==> src/rtl/mem_arbiter_if.sv <==
// mem_arbiter_if: bundles the three sides of the memory arbiter.
//   IF side  : i_req, i_addr -> i_rdata, i_ready
//   MEM side : d_req, d_we, d_wmask, d_addr, d_wdata -> d_rdata, d_ready
//   RAM side : mem_req, mem_we, mem_wmask, mem_addr, mem_wdata <- mem_rdata, mem_ack
//   Debug    : owner (0 none, 1 IF, 2 MEM), bus_err (sticky timeout flag)
// Modport master is the arbiter itself; modport slave is its environment
// (CPU pipeline plus unified RAM).
interface mem_arbiter_if #(
    parameter int ADDR_W = 32,
    parameter int DATA_W = 32
);
    logic              i_req;
    logic [ADDR_W-1:0] i_addr;
    logic [DATA_W-1:0] i_rdata;
    logic              i_ready;

    logic                d_req;
    logic                d_we;
    logic [DATA_W/8-1:0] d_wmask;
    logic [ADDR_W-1:0]   d_addr;
    logic [DATA_W-1:0]   d_wdata;
    logic [DATA_W-1:0]   d_rdata;
    logic                d_ready;

    logic                mem_req;
    logic                mem_we;
    logic [DATA_W/8-1:0] mem_wmask;
    logic [ADDR_W-1:0]   mem_addr;
    logic [DATA_W-1:0]   mem_wdata;
    logic [DATA_W-1:0]   mem_rdata;
    logic                mem_ack;

    logic [1:0] owner;
    logic       bus_err;

    modport master (
        input  i_req, i_addr,
        output i_rdata, i_ready,
        input  d_req, d_we, d_wmask, d_addr, d_wdata,
        output d_rdata, d_ready,
        output mem_req, mem_we, mem_wmask, mem_addr, mem_wdata,
        input  mem_rdata, mem_ack,
        output owner, bus_err
    );

    modport slave (
        output i_req, i_addr,
        input  i_rdata, i_ready,
        output d_req, d_we, d_wmask, d_addr, d_wdata,
        input  d_rdata, d_ready,
        input  mem_req, mem_we, mem_wmask, mem_addr, mem_wdata,
        output mem_rdata, mem_ack,
        input  owner, bus_err
    );
endinterface

==> src/rtl/mem_arbiter.sv <==
// mem_arbiter: shares one single-ported unified memory between the CPU
// instruction-fetch (IF) and data-access (MEM) stages. Each access runs
// IDLE -> BUSY -> RESP: grant and latch the access, hold mem_req until
// mem_ack (or timeout), then pulse the owner's ready for one cycle.
// Ports:
//   clk  - rising-edge clock
//   rstn - synchronous active-low reset
//   bus  - mem_arbiter_if.master (IF, MEM, RAM and debug signals)
// All outputs come straight from registers.
module mem_arbiter #(
    parameter int ADDR_W       = 32,
    parameter int DATA_W       = 32,
    parameter int MAX_D_STREAK = 4,
    parameter int TIMEOUT      = 255
) (
    input  logic          clk,
    input  logic          rstn,
    mem_arbiter_if.master bus
);
    localparam int MW = DATA_W / 8;
    localparam int SW = $clog2(MAX_D_STREAK + 1);
    localparam int TW = $clog2(TIMEOUT + 1);

    localparam logic [1:0] OWN_NONE = 2'd0;
    localparam logic [1:0] OWN_IF   = 2'd1;
    localparam logic [1:0] OWN_MEM  = 2'd2;

    typedef enum logic [1:0] {
        S_IDLE = 2'd0,
        S_BUSY = 2'd1,
        S_RESP = 2'd2
    } state_t;

    state_t            state_q,   state_d;
    logic [1:0]        owner_q,   owner_d;
    logic              we_q,      we_d;
    logic [MW-1:0]     wmask_q,   wmask_d;
    logic [ADDR_W-1:0] addr_q,    addr_d;
    logic [DATA_W-1:0] wdata_q,   wdata_d;
    logic              mem_req_q, mem_req_d;
    logic              i_ready_q, i_ready_d;
    logic              d_ready_q, d_ready_d;
    logic [DATA_W-1:0] i_rdata_q, i_rdata_d;
    logic [DATA_W-1:0] d_rdata_q, d_rdata_d;
    logic              bus_err_q, bus_err_d;
    logic [SW-1:0]     streak_q,  streak_d;
    logic [TW-1:0]     tmo_q,     tmo_d;

    logic grant_d;
    logic grant_i;
    logic streak_full;

    assign streak_full = (streak_q == SW'(MAX_D_STREAK));

    always_ff @(posedge clk) begin
        if (!rstn) begin
            state_q   <= S_IDLE;
            owner_q   <= OWN_NONE;
            we_q      <= 1'b0;
            wmask_q   <= '0;
            addr_q    <= '0;
            wdata_q   <= '0;
            mem_req_q <= 1'b0;
            i_ready_q <= 1'b0;
            d_ready_q <= 1'b0;
            i_rdata_q <= '0;
            d_rdata_q <= '0;
            bus_err_q <= 1'b0;
            streak_q  <= '0;
            tmo_q     <= '0;
        end else begin
            state_q   <= state_d;
            owner_q   <= owner_d;
            we_q      <= we_d;
            wmask_q   <= wmask_d;
            addr_q    <= addr_d;
            wdata_q   <= wdata_d;
            mem_req_q <= mem_req_d;
            i_ready_q <= i_ready_d;
            d_ready_q <= d_ready_d;
            i_rdata_q <= i_rdata_d;
            d_rdata_q <= d_rdata_d;
            bus_err_q <= bus_err_d;
            streak_q  <= streak_d;
            tmo_q     <= tmo_d;
        end
    end

    always_comb begin
        state_d   = state_q;
        owner_d   = owner_q;
        we_d      = we_q;
        wmask_d   = wmask_q;
        addr_d    = addr_q;
        wdata_d   = wdata_q;
        mem_req_d = mem_req_q;
        i_ready_d = 1'b0;
        d_ready_d = 1'b0;
        i_rdata_d = i_rdata_q;
        d_rdata_d = d_rdata_q;
        bus_err_d = bus_err_q;
        streak_d  = streak_q;
        tmo_d     = tmo_q;
        grant_d   = 1'b0;
        grant_i   = 1'b0;

        case (state_q)
            S_IDLE: begin
                // MEM has priority, except when it has already won
                // MAX_D_STREAK grants in a row while IF was waiting.
                grant_d = bus.d_req && !(bus.i_req && streak_full);
                grant_i = bus.i_req && !grant_d;
                if (grant_d) begin
                    owner_d   = OWN_MEM;
                    we_d      = bus.d_we;
                    wmask_d   = bus.d_wmask;
                    addr_d    = bus.d_addr;
                    wdata_d   = bus.d_wdata;
                    mem_req_d = 1'b1;
                    tmo_d     = '0;
                    state_d   = S_BUSY;
                    if (!bus.i_req) begin
                        streak_d = '0;
                    end else if (!streak_full) begin
                        streak_d = streak_q + SW'(1);
                    end
                end else if (grant_i) begin
                    owner_d   = OWN_IF;
                    we_d      = 1'b0;
                    wmask_d   = '0;
                    addr_d    = bus.i_addr;
                    wdata_d   = '0;
                    mem_req_d = 1'b1;
                    tmo_d     = '0;
                    streak_d  = '0;
                    state_d   = S_BUSY;
                end
            end
            S_BUSY: begin
                // An ack in the last allowed cycle beats the timeout.
                if (bus.mem_ack) begin
                    if (owner_q == OWN_IF) begin
                        i_rdata_d = bus.mem_rdata;
                        i_ready_d = 1'b1;
                    end else begin
                        d_rdata_d = bus.mem_rdata;
                        d_ready_d = 1'b1;
                    end
                    mem_req_d = 1'b0;
                    state_d   = S_RESP;
                end else if (tmo_q == TW'(TIMEOUT - 1)) begin
                    // mem_req has now been high for TIMEOUT cycles.
                    if (owner_q == OWN_IF) begin
                        i_rdata_d = '0;
                        i_ready_d = 1'b1;
                    end else begin
                        d_rdata_d = '0;
                        d_ready_d = 1'b1;
                    end
                    bus_err_d = 1'b1;
                    mem_req_d = 1'b0;
                    state_d   = S_RESP;
                end else begin
                    tmo_d = tmo_q + TW'(1);
                end
            end
            S_RESP: begin
                // Ready is high this cycle; requests are not sampled here.
                owner_d = OWN_NONE;
                state_d = S_IDLE;
            end
            default: begin
                state_d   = S_IDLE;
                owner_d   = OWN_NONE;
                mem_req_d = 1'b0;
            end
        endcase
    end

    assign bus.mem_req   = mem_req_q;
    assign bus.mem_we    = we_q;
    assign bus.mem_wmask = wmask_q;
    assign bus.mem_addr  = addr_q;
    assign bus.mem_wdata = wdata_q;
    assign bus.i_rdata   = i_rdata_q;
    assign bus.i_ready   = i_ready_q;
    assign bus.d_rdata   = d_rdata_q;
    assign bus.d_ready   = d_ready_q;
    assign bus.owner     = owner_q;
    assign bus.bus_err   = bus_err_q;

endmodule

==> src/flat_wrapper.sv <==
// flat-port wrapper written by rule: the top's interface ports become plain ports
module mem_arbiter_flat 
#(
    parameter int ADDR_W       = 32,
    parameter int DATA_W       = 32,
    parameter int MAX_D_STREAK = 4,
    parameter int TIMEOUT      = 255
)
  (clk, rstn, bus_i_req, bus_i_addr, bus_i_rdata, bus_i_ready, bus_d_req, bus_d_we, bus_d_wmask, bus_d_addr, bus_d_wdata, bus_d_rdata, bus_d_ready, bus_mem_req, bus_mem_we, bus_mem_wmask, bus_mem_addr, bus_mem_wdata, bus_mem_rdata, bus_mem_ack, bus_owner, bus_bus_err);
  mem_arbiter_if #(.ADDR_W(ADDR_W), .DATA_W(DATA_W)) bus_i ();
  input  logic clk;
  input  logic rstn;
  input wire logic [$bits(bus_i.i_req)-1:0] bus_i_req;
  input wire logic [$bits(bus_i.i_addr)-1:0] bus_i_addr;
  output wire logic [$bits(bus_i.i_rdata)-1:0] bus_i_rdata;
  output wire logic [$bits(bus_i.i_ready)-1:0] bus_i_ready;
  input wire logic [$bits(bus_i.d_req)-1:0] bus_d_req;
  input wire logic [$bits(bus_i.d_we)-1:0] bus_d_we;
  input wire logic [$bits(bus_i.d_wmask)-1:0] bus_d_wmask;
  input wire logic [$bits(bus_i.d_addr)-1:0] bus_d_addr;
  input wire logic [$bits(bus_i.d_wdata)-1:0] bus_d_wdata;
  output wire logic [$bits(bus_i.d_rdata)-1:0] bus_d_rdata;
  output wire logic [$bits(bus_i.d_ready)-1:0] bus_d_ready;
  output wire logic [$bits(bus_i.mem_req)-1:0] bus_mem_req;
  output wire logic [$bits(bus_i.mem_we)-1:0] bus_mem_we;
  output wire logic [$bits(bus_i.mem_wmask)-1:0] bus_mem_wmask;
  output wire logic [$bits(bus_i.mem_addr)-1:0] bus_mem_addr;
  output wire logic [$bits(bus_i.mem_wdata)-1:0] bus_mem_wdata;
  input wire logic [$bits(bus_i.mem_rdata)-1:0] bus_mem_rdata;
  input wire logic [$bits(bus_i.mem_ack)-1:0] bus_mem_ack;
  output wire logic [$bits(bus_i.owner)-1:0] bus_owner;
  output wire logic [$bits(bus_i.bus_err)-1:0] bus_bus_err;
  assign bus_i.i_req = bus_i_req;
  assign bus_i.i_addr = bus_i_addr;
  assign bus_i_rdata = bus_i.i_rdata;
  assign bus_i_ready = bus_i.i_ready;
  assign bus_i.d_req = bus_d_req;
  assign bus_i.d_we = bus_d_we;
  assign bus_i.d_wmask = bus_d_wmask;
  assign bus_i.d_addr = bus_d_addr;
  assign bus_i.d_wdata = bus_d_wdata;
  assign bus_d_rdata = bus_i.d_rdata;
  assign bus_d_ready = bus_i.d_ready;
  assign bus_mem_req = bus_i.mem_req;
  assign bus_mem_we = bus_i.mem_we;
  assign bus_mem_wmask = bus_i.mem_wmask;
  assign bus_mem_addr = bus_i.mem_addr;
  assign bus_mem_wdata = bus_i.mem_wdata;
  assign bus_i.mem_rdata = bus_mem_rdata;
  assign bus_i.mem_ack = bus_mem_ack;
  assign bus_owner = bus_i.owner;
  assign bus_bus_err = bus_i.bus_err;
  mem_arbiter #(.ADDR_W(ADDR_W), .DATA_W(DATA_W), .MAX_D_STREAK(MAX_D_STREAK), .TIMEOUT(TIMEOUT)) u_core (.clk(clk), .rstn(rstn), .bus(bus_i));
endmodule
==> config.mk <==
export PLATFORM = ihp-sg13g2
export DESIGN_NAME = mem_arbiter_flat
export DESIGN_NICKNAME = d
export VERILOG_FILES = /design/src/rtl/mem_arbiter_if.sv /design/src/rtl/mem_arbiter.sv /design/src/flat_wrapper.sv
export SDC_FILE = /design/constraint.sdc
export NUM_CORES = 1
export LEC_CHECK = 0
export BUFFER_PORTS_ARGS = -buffer_cell sg13g2_buf_2
export CAP_MARGIN = 25
export CORE_MARGIN = 24
export CORE_UTILIZATION = 45
export DETAILED_ROUTE_END_ITERATION = 10
export GPL_ROUTABILITY_DRIVEN = 0
export HOLD_SLACK_MARGIN = 0.02
export PLACE_DENSITY = 0.74
export SKIP_LAST_GASP = 1
export SYNTH_ARGS = -nofsm -noshare
export SYNTH_HDL_FRONTEND = slang
export SYNTH_SLANG_ARGS = --single-unit
==> constraint.sdc <==
create_clock -name clk -period 1.65 [get_ports clk]
set_input_delay 0.33 -clock clk [delete_from_list [all_inputs] [get_ports clk]]
set_output_delay 0.33 -clock clk [all_outputs]
set_load 0.01 [all_outputs]
# Word level (Yosys, flattened, before mapping)

Cells that the tools add are included.

Flip-flop bits (word level): 152
Input port bits: 138
Output and inout port bits: 139
Logic and storage cells: 92

Add/subtract/negate cells: 2
Equality and inequality tests: 10
Multiplexer cells: 43
Bitwise operators: 4
Reduce and logical (&&, ||, !) cells: 19

Operators with widths:

| kind                                                   | number |
|---|---|
| 2-to-1 mux 32 bit                                      | 12 |
| 2-to-1 mux 8 bit                                       | 4 |
| case mux 8 bit (2 select lines)                        | 1 |
| AND reduction 3 bit                                    | 5 |
| 2-to-1 mux 1 bit                                       | 12 |
| 2-to-1 mux 3 bit                                       | 4 |
| 2-to-1 mux 2 bit                                       | 5 |
| adder 8 x 1 -> 8 bit (second input constant)           | 1 |
| equality test 8 bit (second input constant)            | 1 |
| 2-to-1 mux 4 bit                                       | 2 |
| case mux 2 bit (2 select lines)                        | 2 |
| AND reduction 2 bit                                    | 4 |
| nonzero test 2 bit                                     | 3 |
| equality test 2 x 1 -> 1 bit (second input constant)   | 2 |
| inequality test 2 bit (second input constant)          | 2 |
| inverter 1 bit                                         | 4 |
| AND reduction 4 bit                                    | 1 |
| adder 3 x 1 -> 3 bit (second input constant)           | 1 |
| equality test 3 bit (second input constant)            | 1 |
| logical AND 1 bit                                      | 3 |
| inequality test 3 x 1 -> 1 bit (second input constant) | 1 |
| inequality test 3 x 2 -> 1 bit (second input constant) | 1 |
| inequality test 3 bit (second input constant)          | 1 |
| case mux 1 bit (3 select lines)                        | 1 |
| other kinds (3)                                        | 4 |

# Logic depth before layout (Yosys ltp)

Gate-level depths: netlist of run 1.

Depth in word-level cells: 9
Mapped depth: 7
Gate-level depth less buffers: 5

# Worst setup path after synthesis of run 1

OpenSTA, ideal clock, no wires.

Path type: input -> register
Start: in bus_mem_ack
End: reg u_core.i_rdata_q[0] (netlist: u_core.bus.i_rdata[0])
Setup time: 0.130 ns
Arrival: 0.947 ns
Required time: 1.520 ns
Slack: 0.572 ns
Stages on the path: 6
Buffers on the path: 3
Path through: buf_1 and2_1 buf_2 buf_1 nand3_1 o21ai_1

Word-level cells in the longest chain between the ends: 2
Elaborated cells on any way between the ends: 3
Classes of those cells: 1 x mux; 2 x reduce/logical

RTL lines:

| element                       | line               | RTL |
|---|---|---|
| start: declaration            | flat_wrapper.sv:30 | `input wire logic [$bits(bus_i.mem_ack)-1:0] bus_mem_ack;` |
| nonzero test 2 bit (no line)  | --                 |  |
| AND reduction 3 bit (no line) | --                 |  |
| end signal: assignment        | mem_arbiter.sv:81  | `i_rdata_q <= i_rdata_d;` |
| end: declaration              | mem_arbiter.sv:43  | `logic [DATA_W-1:0] i_rdata_q, i_rdata_d;` |

Parallel ways exist; a longest one is shown, timed or not.
A chain may end at the register's enable or synchronous reset.

# Final worst setup path of run 1

Start: reg u_core.streak_q[0]
End: reg u_core.addr_q[17] (netlist: u_core.bus.mem_addr[17])

Word-level cells in the longest chain between the ends: 8
Elaborated cells on any way between the ends: 9
Classes of those cells: 1 x eq/ne; 1 x mux; 7 x reduce/logical

RTL lines:

| element                       | line               | RTL |
|---|---|---|
| start: declaration            | mem_arbiter.sv:46  | `logic [SW-1:0] streak_q, streak_d;` |
| start signal: assignment      | mem_arbiter.sv:84  | `streak_q <= streak_d;` |
| equality test 3 bit (*)       | mem_arbiter.sv:53  | `assign streak_full = (streak_q == SW'(MAX_D_STREAK));` |
| logical AND 1 bit (*)         | mem_arbiter.sv:111 | `grant_d = bus.d_req && !(bus.i_req && streak_full);` |
| zero test 1 bit (*)           | mem_arbiter.sv:111 |  |
| logical AND 1 bit (*)         | mem_arbiter.sv:111 |  |
| zero test 1 bit               | mem_arbiter.sv:112 | `grant_i = bus.i_req && !grant_d;` |
| logical AND 1 bit             | mem_arbiter.sv:112 |  |
| nonzero test 2 bit (no line)  | --                 |  |
| AND reduction 2 bit (no line) | --                 |  |
| end signal: assignment        | mem_arbiter.sv:76  | `addr_q <= addr_d;` |
| end: declaration              | mem_arbiter.sv:38  | `logic [ADDR_W-1:0] addr_q, addr_d;` |

Every way passes the cells marked *; elsewhere a longest branch is shown, timed or not.

==> summary.md, run 1 <==
| Metric | Value |
|---|---|
| Global-route wire length before repair | 46860 um |
| Worst Skew | 0.009624 ns |
| DRC Markers | 0 |
| Hold WC Path Type | in2reg |
| Mapped Avg Cell Area | 16.92 um2 |
| Post-CTS sizing | 0 |
| Area leader, netlist | dfrbpq_1 |
| CTS sink count | 152 |
| Synthesis warning total | 1 |
| Setup repair after global routing missed its margin | no |
| Clock transition at the registers of the reported paths | 0.03 ns |
| Final min period | 1.354 ns |
| Yosys top cell area share | 59.30% |
| Final WL | 31600 um |
| IO Pins | 277 |
| Status | complete, but fails checks |
| PortBufs | 276 |
| Drt initial violations | 259 |
| Antenna cell count | 0 |
| Dominant cells by area after synthesis | dfrbpq_1 (59%), o21ai_1 (8.2%), a21oi_1 (7.9%) |
| Post-synthesis cell count | 742 |
| P_leak | 0.6964 uW |
| Most frequent cells in the layout | buf_2 (283), dfrbpq_1 (152), tiehi (152) |
| Routed length per instance | 25.02 um |
| Pre-antenna DRT Iters | 4 |
| Slowest cell delay on critical path | 0.24 ns |
| Final nets | 1395 |
| Synth cell types | 30 |
| Final hold vios | 0 |
| Seq/Total Area, Yosys | 59.30% |
| Final Slew Violations | 0 |
| DP HPWL | 26060 um |
| CTS Root Cell | buf_8 |
| Layout cell share with drive strength beyond 1 | 27.16% |
| Clock Latency Late Sink | 0.37 ns |
| Worst Path Buf+Inv | 2 |
| Row count | 43 |
| Most common cell after layout, fill and taps aside | buf_2 |
| Critical-path top delay cell | buf_1 |
| Required @ worst endpoint | 1.89 ns |
| Startpoint class of the critical path | register |
| Synth Cell Area | 12560 um2 |
| Vias in the first global route | 6898 |
| Metal3 wire len | 15750 um |
| Metal4 wire len | 494 um |
| Worst-path cell chain | nand2b_1, nor2_1, nor2b_1, buf_1, buf_1, a21oi_1, a21oi_1 |
| ANT nets after route | 0 |
| FILL cells | 1365 |
| Worst setup path category | reg2reg |
| PD cells | 577.2 nW/um2 |
| Final period util | 82.06% |
| DRT Metal2 WL | 15360 um |
| Slew headroom | 88.31% |
| Well tap count | 0 |
| Setup violations, final | 0 |
| CP endpoint kind | register |
| Fin util | 65.72% |
| Synth Register Bits | 152 |
| Area Growth Syn to Fin | 42.10% |
| GRT Overall Usage | 9.055% |
| Initial antenna violation count | 0 |
| Worst EP arrival | 1.59 ns |
| Die width | 215.1 um |
| GR Overflow Total | 0 |
| Routed vias | 6395 |
| Post-CTS Setup Bufs | 0 |
| CORE AREA | 27150 um2 |
| Failing checks | max-fanout violations |
| Max_cap viols | 0 |
| Crit-path max FO | 8 |
| Via density | 5.063 |
| FMAX | 738.6 MHz |
| Clock buffer count from CTS | 49 |
| Die area | 46250 um2 |
| Top_reg_cell synth | dfrbpq_1 |
| Worst-margin pin slew | 0.2932 ns |
| H-tree Lvls | 5 |
| Initial Utilization | 46.25% |
| CTS Hold Bufs | 0 |
| Max-fanout violation count | 1 |
| Worst VDD drop | 0.01077 V |
| Final TNS setup | 0 ns |
| WHS | 0.1252 ns |
| CP top delay family | buffers and inverters |
| Maximum root-to-sink buffer count | 3 |
| CTS tree | done |
| Die height | 215.1 um |
| Largest net degree at the start of global routing | 17 |
## cells in the mapped netlist, types with 3 or more instances
cell	n
nand3_1	103
buf_1	39
nor2b_1	5
nand2_1	38
nor2_1	15
nand4_1	3
buf_2	12
nor2_2	5
and2_1	36
buf_4	3
inv_1	70
nand2b_1	8
a21oi_1	110
dfrbpq_1	152
nor3_1	4
buf_8	6
o21ai_1	113
a22oi_1	3
## layer usage
layer / vias up / GRT usage, % / share of wire (%)
Metal5: - / 0 / 0
Metal4: 0 / 0.08691 / 1.6
Metal3: 88 / 15.95 / 50
Metal2: 2799 / 20.64 / 49
Metal1: 3508 / - / -
## layout make-up
type | count | area, um2 | area share [%]
Clock buffer | 49 | 1504 | 8.429
Clock inverter | 8 | 43.55 | 0.2440
Multi-Input combinational cell | 459 | 4146 | 23.23
Inverter | 70 | 381.0 | 2.135
Tie cell | 152 | 1103 | 6.182
Sequential cell | 152 | 7446 | 41.73
Timing Repair Buffer | 373 | 3221 | 18.05
## sequential cells by signal (all words and copies together), names as in the netlist
signal	cells
u_core.bus.mem_we	1
u_core.bus.mem_req	1
u_core.bus.d_rdata	32
u_core.bus.i_ready	1
u_core.bus.owner	2
u_core.bus.mem_wdata	32
u_core.state_q	2
u_core.bus.d_ready	1
u_core.bus.mem_wmask	4
u_core.bus.mem_addr	32
u_core.bus.bus_err	1
u_core.bus.i_rdata	32
u_core.tmo_q	8
u_core.streak_q	3
## path summary, 6_finish.rpt
path | start | endpoint | slack (ns) | depth (start not counted)
max | u_core.streak_q[0]$_SDFFE_PN0P_ | u_core.bus.mem_addr[17]$_SDFFE_PN0P_ | 0.30 | 7
min | bus_mem_rdata[28] | u_core.bus.i_rdata[28]$_SDFFE_PN0P_ | 0.13 | 3
max reg2reg | u_core.streak_q[0]$_SDFFE_PN0P_ | u_core.bus.mem_addr[17]$_SDFFE_PN0P_ | 0.30 | 7
min reg2reg | u_core.bus.bus_err$_SDFFE_PN0P_ | u_core.bus.bus_err$_SDFFE_PN0P_ | 0.28 | 2
## metrics by stage
stage / total power (uW) / cell area [um2] / setup slack, ns / std cells
after floorplan: 5799 / 13650 / 0.5723 / 893
after global placement: 6192 / 16300 / 0.2327 / 1206
after detailed placement: 6206 / 16300 / 0.1778 / 1206
after CTS: 10350 / 17840 / 0.2991 / 1263
after global routing: 10630 / 17840 / 0.1486 / 1263
final: 10300 / 17840 / 0.2960 / 1263
## report_power, final
| group | switching, uW | internal [uW] |
|---|---|---|
| Combinational | 504 | 339 |
| Clock | 1240 | 2890 |
| Sequential | 76.3 | 5260 |
| Total | 1820 | 8480 |
## logic make-up (layout without fill, tap and decap cells)
group	Yosys count	count (layout)	share of synthesized area, %
other cells	1	152	0.05780
flops	152	152	59.30
compound gates	229	229	16.70
buf+inv	130	500	7.629
mux	1	1	0.1445
simple gates	229	229	16.17
## worst register-to-register path, stage delays in order (launching register included)
cell      delay, ns
dfrbpq_1       0.22
nand2b_1       0.11
nor2_1         0.05
nor2b_1        0.23
buf_1          0.25
buf_1          0.18
a21oi_1        0.10
a21oi_1        0.09
(Power assumes the default switching activity.)
==> inputs of run 2 (changes only) <==
--- a/config.mk
+++ b/config.mk
@@ -5,6 +5,7 @@
 export SDC_FILE = /design/constraint.sdc
 export NUM_CORES = 1
 export LEC_CHECK = 0
+export ABC_AREA = 1
 export BUFFER_PORTS_ARGS = -buffer_cell sg13g2_buf_2
 export CAP_MARGIN = 25
 export CORE_MARGIN = 24
@@ -12,7 +13,7 @@
 export DETAILED_ROUTE_END_ITERATION = 10
 export GPL_ROUTABILITY_DRIVEN = 0
 export HOLD_SLACK_MARGIN = 0.02
-export PLACE_DENSITY = 0.74
+export PLACE_DENSITY = 0.76
 export SKIP_LAST_GASP = 1
 export SYNTH_ARGS = -nofsm -noshare
 export SYNTH_HDL_FRONTEND = slang
==> constraint.sdc (replaced) <==
create_clock -name clk -period 1.11 [get_ports clk]
set_input_delay 0.222 -clock clk [delete_from_list [all_inputs] [get_ports clk]]
set_output_delay 0.222 -clock clk [all_outputs]
set_load 0.01 [all_outputs]
==> summary.md, run 2 <==
| Metric | Value |
|---|---|
| Worst setup path category | reg2reg |
| Final nets | 1564 (+12%) |
| Setup repair after global routing missed its margin | yes |
| Dominant cells by area after synthesis | dfrbpq_1 (55%), a21oi_1 (8.3%), nor2_1 (8.2%) |
| Worst-margin pin slew | 0.1737 ns (-0.1195 ns) |
| Place WS | -0.03460 ns (-0.2124 ns) |
| GRT Overall Usage | 9.853% (+0.80 points) |
| Routed vias | 7339 (+15%) |
| Synthesis warning total | 1 (unchanged) |
| Most common cell after layout, fill and taps aside | buf_2 |
| FMAX | 895.9 MHz (+21%) |
| Via density | 5.125 (+1.2%) |
| Final min period | 1.116 ns (-0.2378 ns) |
| Post-route design area | 20360 um2 (+14%) |
| Final hold vios | 0 (unchanged) |
| Mapped Avg Cell Area | 16.02 um2 (-5.4%) |
| GR Overflow Total | 0 (unchanged) |
| FILL cells | 1391 (+1.9%) |
| Largest net degree at the start of global routing | 17 (unchanged) |
| Multi-input gate area | 5284 um2 (+27%) |
| CTS Root Cell | buf_8 |
| CTS tree | done |
| Failing checks | max-fanout violations, negative setup slack |
| Grt Metal2 use | 22.53% (+1.9 points) |
| Worst VDD drop | 0.01470 V (+37%) |
| DP Cell Count | 1339 (+11%) |
| Synth Cell Area | 13450 um2 (+7.1%) |
| Startpoint class of the critical path | register |
| Most frequent cells in the layout | buf_2 (299), tiehi (152), dfrbpq_1 (147) |
| CORE AREA | 29390 um2 (+8.3%) |
| Worst-path cell chain | inv_4, nand2_2, nor2_2, nand2_2, nand2b_2, nand3_1, buf_4, buf_4, nand2b_2, nand2_2, nor2_2 |
| Global-route wire length before repair | 54640 um (+17%) |
| P_leak | 0.7321 uW (+5.1%) |
| Worst Path Buf+Inv | 3 (+1) |
| Critical-path top delay cell | dfrbpq_2 |
| Final period util | 100.6% (+18 points) |
| Setup violations, final | 2 (+2) |
| Crit-path max FO | 8 (unchanged) |
| DRC Markers | 0 (unchanged) |
| Post-DP Area | 18000 um2 (+10%) |
| Well tap count | 0 (unchanged) |
| Synth Register Bits | 152 (unchanged) |
| Slew headroom | 93.07% (+4.8 points) |
| Final Slew Violations | 0 (unchanged) |
| Area leader, netlist | dfrbpq_1 |
| DP HPWL | 28780 um (+10%) |
| Max_cap viols | 0 (unchanged) |
| Synth top cells by count | dfrbpq_1 (152), nor2_1 (152), nand2_1 (136) |
| H-tree Lvls | 5 (unchanged) |
| Metal4 Use GR | 0% (-0.087 points) |
| Initial antenna violation count | 0 (unchanged) |
| Vias in the first global route | 7816 (+13%) |
| Antenna cell count | 0 (unchanged) |
| Required @ worst endpoint | 1.35 ns (-0.54 ns) |
| FF-to-FF setup slack | -0.006 ns (-0.30 ns) |
| CP top delay family | simple AND/OR/NAND/NOR gates |
| Clock transition at the registers of the reported paths | 0.03 ns (about the same) |
| Synth cell types | 27 (-10%) |
| Top_reg_cell synth | dfrbpq_1 |
| Worst EP arrival | 1.36 ns (-0.23 ns) |
| Hold WC Path Type | in2reg |
| IO Pins | 277 (unchanged) |
| CTS sink count | 152 (unchanged) |
| Layout cell share with drive strength beyond 1 | 34.50% (+7.3 points) |
| Die height | 220.9 um (+2.7%) |
| Cell Count, Final, Fillers Out | 1432 (+13%) |
| Max-fanout violation count | 1 (unchanged) |
| Global route hottest layer | Metal2 |
| Worst Skew | 0.003407 ns (-0.006216 ns) |
| Area Growth Syn to Fin | 51.33% |
| Maximum root-to-sink buffer count | 3 (unchanged) |
| Die area | 48800 um2 (+5.5%) |
| Status | complete, but fails checks |
| Clock Latency Late Sink | 0.37 ns (about the same) |
| Seq/Total Area, Yosys | 55.35% (-4.0 points) |
| Yosys top cell area share | 55.35% (-4.0 points) |
| Final TNS setup | -0.009339 ns (-0.009339 ns) |
| Clock buffer count from CTS | 49 (unchanged) |
| PD cells | 789.5 nW/um2 (+37%) |
| Final WL | 36720 um (+16%) |
| Cell with the most instances on the worst path | nand2_2 |
| Final Power | 16070 uW (+56%) |
| CP endpoint kind | register |
| Metal3 usage | 17.34% (+1.4 points) |
| Drt initial violations | 439 (+69%) |
| Die width | 220.9 um (+2.7%) |
| Final worst slack | -0.006181 ns (-0.3022 ns) |
| Routed length per instance | 25.64 um (+2.5%) |
| Slowest cell delay on critical path | 0.19 ns (-0.05 ns) |
| Initial Utilization | 45.77% (-0.48 points) |
| PortBufs | 276 (unchanged) |
| Post-synthesis cell count | 840 (+13%) |
| Pre-antenna DRT Iters | 5 (+1) |
| Row count | 45 (+4.7%) |
| ANT nets after route | 0 (unchanged) |
| Register Area | 7455 um2 (+0.12%) |
==> run 2: changes by cell type after synthesis, sizes merged, moves of 6 or more <==
cell / delta
nand2b: +18
and2: -37
a21oi: +14
inv: -50
buf: +6
o21ai: -40
nand2: +107
nor2: +141
nand4: +40
nand3: -97
nor2b: +6
==> run 2: layer usage <==
layer	up-vias	wire length [um]	part of all wire [%]
Metal3	143	17960	49
Metal4	0	745	2.0
Metal2	3250	18010	49
Metal1	3946	-	-
Metal5	-	0	0
==> run 2: power breakdown <==
group / switching (uW) / internal, uW / total (uW)
combinational: 987 / 879 / 1870
sequential: 144 / 7900 / 8050
clock: 1870 / 4290 / 6160
==> run 2: worst paths after layout <==
path / from / to / cells past startpoint
worst max-delay path: u_core.tmo_q[0]$_SDFFE_PN0P_ / u_core.bus.i_rdata[30]$_SDFFE_PN0P_ / 11
worst min-delay path: bus_d_addr[20] / u_core.bus.mem_addr[20]$_SDFFE_PN0P_ / 3
worst max register to register: u_core.tmo_q[0]$_SDFFE_PN0P_ / u_core.bus.i_rdata[30]$_SDFFE_PN0P_ / 11
worst min register to register: u_core.tmo_q[4]$_SDFFE_PN0P_ / u_core.tmo_q[4]$_SDFFE_PN0P_ / 2
==> run 2: timing repair <==
action                                 4_1_cts  5_1_grt
setup buffers                               12        7
resized for setup                            6       68
endpoints found under the hold margin       17        2
setup endpoints to repair                   14       99
pin swaps                                    3       30
hold buffers                                17        2
==> run 2: layout make-up <==
| cell class | instances | area share [%] |
|---|---|---|
| multi-input combinational | 601 | 25.95 |
| clock inverter | 8 | 0.2139 |
| sequential | 152 | 36.62 |
| tie | 152 | 5.418 |
| clock buffer | 49 | 7.388 |
| inverter | 20 | 0.8823 |
| timing repair buffer | 450 | 23.53 |
==> run 2: tightest hold or removal path, delay by kind of cell <==
kind	cells	cell delay (ns)
compound gates	1	0.06
simple gates	1	0.03
buf+inv	1	0.06
==> run 2: kinds of logic (layout without fill, tap and decap cells) <==
group,after synthesis,in the layout,synth area share (%)
XOR/XNOR,1,1,0.1079
AO/OA/AOI/OAI,203,203,13.86
flip-flops,152,152,55.35
buffers and inverters,86,527,6.460
AND/OR/NAND/NOR,397,397,24.17
other,1,152,0.05395
==> run 2: per-stage QoR <==
step / util (%) / hold slack (ns)
6_report: 69.27 / 0.03949
5_1_grt: 69.27 / 0.02135
4_1_cts: 67.84 / 0.02014
3_5_place_dp: 61.24 / 0.2840
3_3_place_gp: 61.24 / 0.2768
2_1_floorplan: - / 0.2614
==> inputs of run 3 (changes only) <==
--- a/config.mk
+++ b/config.mk
@@ -5,7 +5,7 @@
 export SDC_FILE = /design/constraint.sdc
 export NUM_CORES = 1
 export LEC_CHECK = 0
-export ABC_AREA = 1
+export ABC_AREA = 0
 export BUFFER_PORTS_ARGS = -buffer_cell sg13g2_buf_2
 export CAP_MARGIN = 25
 export CORE_MARGIN = 24
@@ -13,7 +13,7 @@
 export DETAILED_ROUTE_END_ITERATION = 10
 export GPL_ROUTABILITY_DRIVEN = 0
 export HOLD_SLACK_MARGIN = 0.02
-export PLACE_DENSITY = 0.76
+export PLACE_DENSITY = 0.77
 export SKIP_LAST_GASP = 1
 export SYNTH_ARGS = -nofsm -noshare
 export SYNTH_HDL_FRONTEND = slang
==> summary.md, run 3 (synthesis gave the netlist of run 1 again) <==
| Metric | Value |
|---|---|
| CTS sink count | 152 (unchanged) |
| H-tree Lvls | 5 (unchanged) |
| Most common cell after layout, fill and taps aside | buf_2 |
| Worst Path Buf+Inv | 2 (-1) |
| DP HPWL | 26540 um (-7.8%) |
| Crit-path max FO | 7 (-1) |
| Initial Utilization | 46.25% (+0.48 points) |
| Worst VDD drop | 0.01859 V (+26%) |
| Final WL | 37630 um (+2.5%) |
| DRT Metal2 WL | 19090 um (+6.0%) |
| Metal3 wire len | 17280 um (-3.8%) |
| Hold WC Path Type | in2reg |
| Global-route wire length before repair | 53940 um (-1.3%) |
| Final worst slack | -0.03264 ns (-0.02646 ns) |
| PD cells | 788.8 nW/um2 (about the same) |
| P_leak | 0.6282 uW (-14%) |
| Vias in the first global route | 7665 (-1.9%) |
| GRT Overall Usage | 10.43% (+0.58 points) |
| Setup repair after global routing missed its margin | yes |
| Critical-path top delay cell | and4_2 |
| Worst EP arrival | 1.37 ns (about the same) |
| Final TNS setup | -0.03492 ns (-0.02558 ns) |
| Failing checks | max-fanout violations, negative setup slack |
| Die area | 46250 um2 (-5.2%) |
| Required @ worst endpoint | 1.34 ns (about the same) |
| CTS tree | done |
| Clock buffer count from CTS | 49 (unchanged) |
| Post-DP Area | 17020 um2 (-5.5%) |
| Die height | 215.1 um (-2.7%) |
| PortBufs | 276 (unchanged) |
| Most frequent cells in the layout | buf_2 (295), tiehi (152), dfrbpq_1 (150) |
| GR Overflow Total | 0 (unchanged) |
| Drt initial violations | 395 (-10%) |
| IO Pins | 277 (unchanged) |
| Final hold vios | 0 (unchanged) |
| Worst Skew | 0.01547 ns (+0.01207 ns) |
| Startpoint class of the critical path | register |
| Worst-margin pin slew | 0.2193 ns (+0.04556 ns) |
| HP Start | bus_mem_rdata[6] |
| Setup violations, final | 2 (unchanged) |
| ANT nets after route | 0 (unchanged) |
| Maximum root-to-sink buffer count | 3 (unchanged) |
| Area Growth Syn to Fin | 60.99% |
| CP top delay family | simple AND/OR/NAND/NOR gates |
| Slowest cell delay on critical path | 0.21 ns (+0.02 ns) |
| Final period util | 102.9% (+2.4 points) |
| Well tap count | 0 (unchanged) |
| CTS Root Cell | buf_8 |
| CORE AREA | 27150 um2 (-7.6%) |
| Routed vias | 7262 (-1.0%) |
| Slew headroom | 91.25% (-1.8 points) |
| Status | complete, but fails checks |
| Clock transition at the registers of the reported paths | 0.03 ns (about the same) |
| Fin util | 74.46% (+5.2 points) |
| Metal4 wire len | 1238 um (+66%) |
| Final Slew Violations | 0 (unchanged) |
| Clock Latency Late Sink | 0.37 ns (about the same) |
| Pre-antenna DRT Iters | 4 (-1) |
| Initial antenna violation count | 0 (unchanged) |
| Layout cell share with drive strength beyond 1 | 33.31% (-1.2 points) |
| DRC Markers | 0 (unchanged) |
| Max-fanout violation count | 1 (unchanged) |
| Worst setup path category | reg2reg |
| Routed length per instance | 27.49 um (+7.2%) |
| Post-route design area | 20220 um2 (-0.70%) |
| Reg2Reg Launch Point | u_core.tmo_q[6]$_SDFFE_PN0P_ |
| FMAX | 875.2 MHz (-2.3%) |
| Largest net degree at the start of global routing | 17 (unchanged) |
| CP endpoint kind | register |
| Die width | 215.1 um (-2.7%) |
| Antenna cell count | 0 (unchanged) |
| Worst-path cell chain | and4_2, and4_2, o21ai_1, nand2_2, buf_8, buf_8, o21ai_1 |
| Final min period | 1.143 ns (+0.02646 ns) |
| Final nets | 1501 (-4.0%) |
| Max_cap viols | 0 (unchanged) |
| Via density | 5.305 (+3.5%) |
| Critical path origin | u_core.tmo_q[6]$_SDFFE_PN0P_ |
| Row count | 43 (-4.4%) |
## run 3: changes by cell type in the layout (fill, tap and decap cells not counted), sizes merged, moves of 14 or more
cell | previous run | this run
nand2 | 147 | 40
and2 | 0 | 37
a21oi | 126 | 112
o21ai | 73 | 113
nand2b | 26 | 8
dlygate4sd3 | 19 | 58
inv | 28 | 78
nand3 | 6 | 103
nor2 | 161 | 20
nand4 | 43 | 3
## run 3: final cells by class
cell class	count	area, um2
tie	152	1103
timing repair buffer	479	5382
sequential	152	7450
inverter	70	381.0
clock buffer	49	1504
fill	1092	6935
multi-input combinational	459	4353
clock inverter	8	43.55
## run 3: per-layer routing
metal | GRT usage (%) | up-vias | part of all wire, %
Metal4 | 0.2028 | 8 | 3.3
Metal5 | 0 | - | 0.066
Metal1 | - | 3733 | -
Metal2 | 24.98 | 3337 | 51
Metal3 | 17.36 | 184 | 46
## run 3: tightest hold or removal path, delay by kind of cell
kind | cells | cell delay, ns
compound gates | 1 | 0.04
buf+inv | 1 | 0.06
simple gates | 1 | 0.04
## run 3: path summary, 6_finish.rpt
kind                                            to  slack, ns  cells after the start
min reg2reg  u_core.bus.mem_wdata[13]$_SDFFE_PN0P_       0.29                      2
max            u_core.bus.i_rdata[29]$_SDFFE_PN0P_      -0.03                      7
max reg2reg    u_core.bus.i_rdata[29]$_SDFFE_PN0P_      -0.03                      7
min             u_core.bus.d_rdata[6]$_SDFFE_PN0P_       0.03                      3
## run 3: power by group
part	switching, uW	internal, uW
sequential	113	7810
combinational	903	889
clock	1940	4290
total	2950	13000
## run 3: through the flow
stage | cells | hold WS [ns] | worst slack, ns | total power, uW
3_5_place_dp | 1229 | 0.2825 | -0.08644 | 9413
4_1_cts | 1352 | 0.02009 | -0.05347 | 15770
5_1_grt | 1369 | 0.02358 | -0.06979 | 16420
6_report | 1369 | 0.03342 | -0.03264 | 15950
2_1_floorplan | 893 | 0.2580 | 0.03974 | 8620
3_3_place_gp | 1229 | 0.2771 | -0.01883 | 9384
## run 3: repair_timing
item	in CTS	in global routing
endpoints found under the setup margin	54	135
pin swaps	4	56
resized for setup	4	80
endpoints found under the hold margin	69	1
setup buffers	9	20
hold buffers	57	1
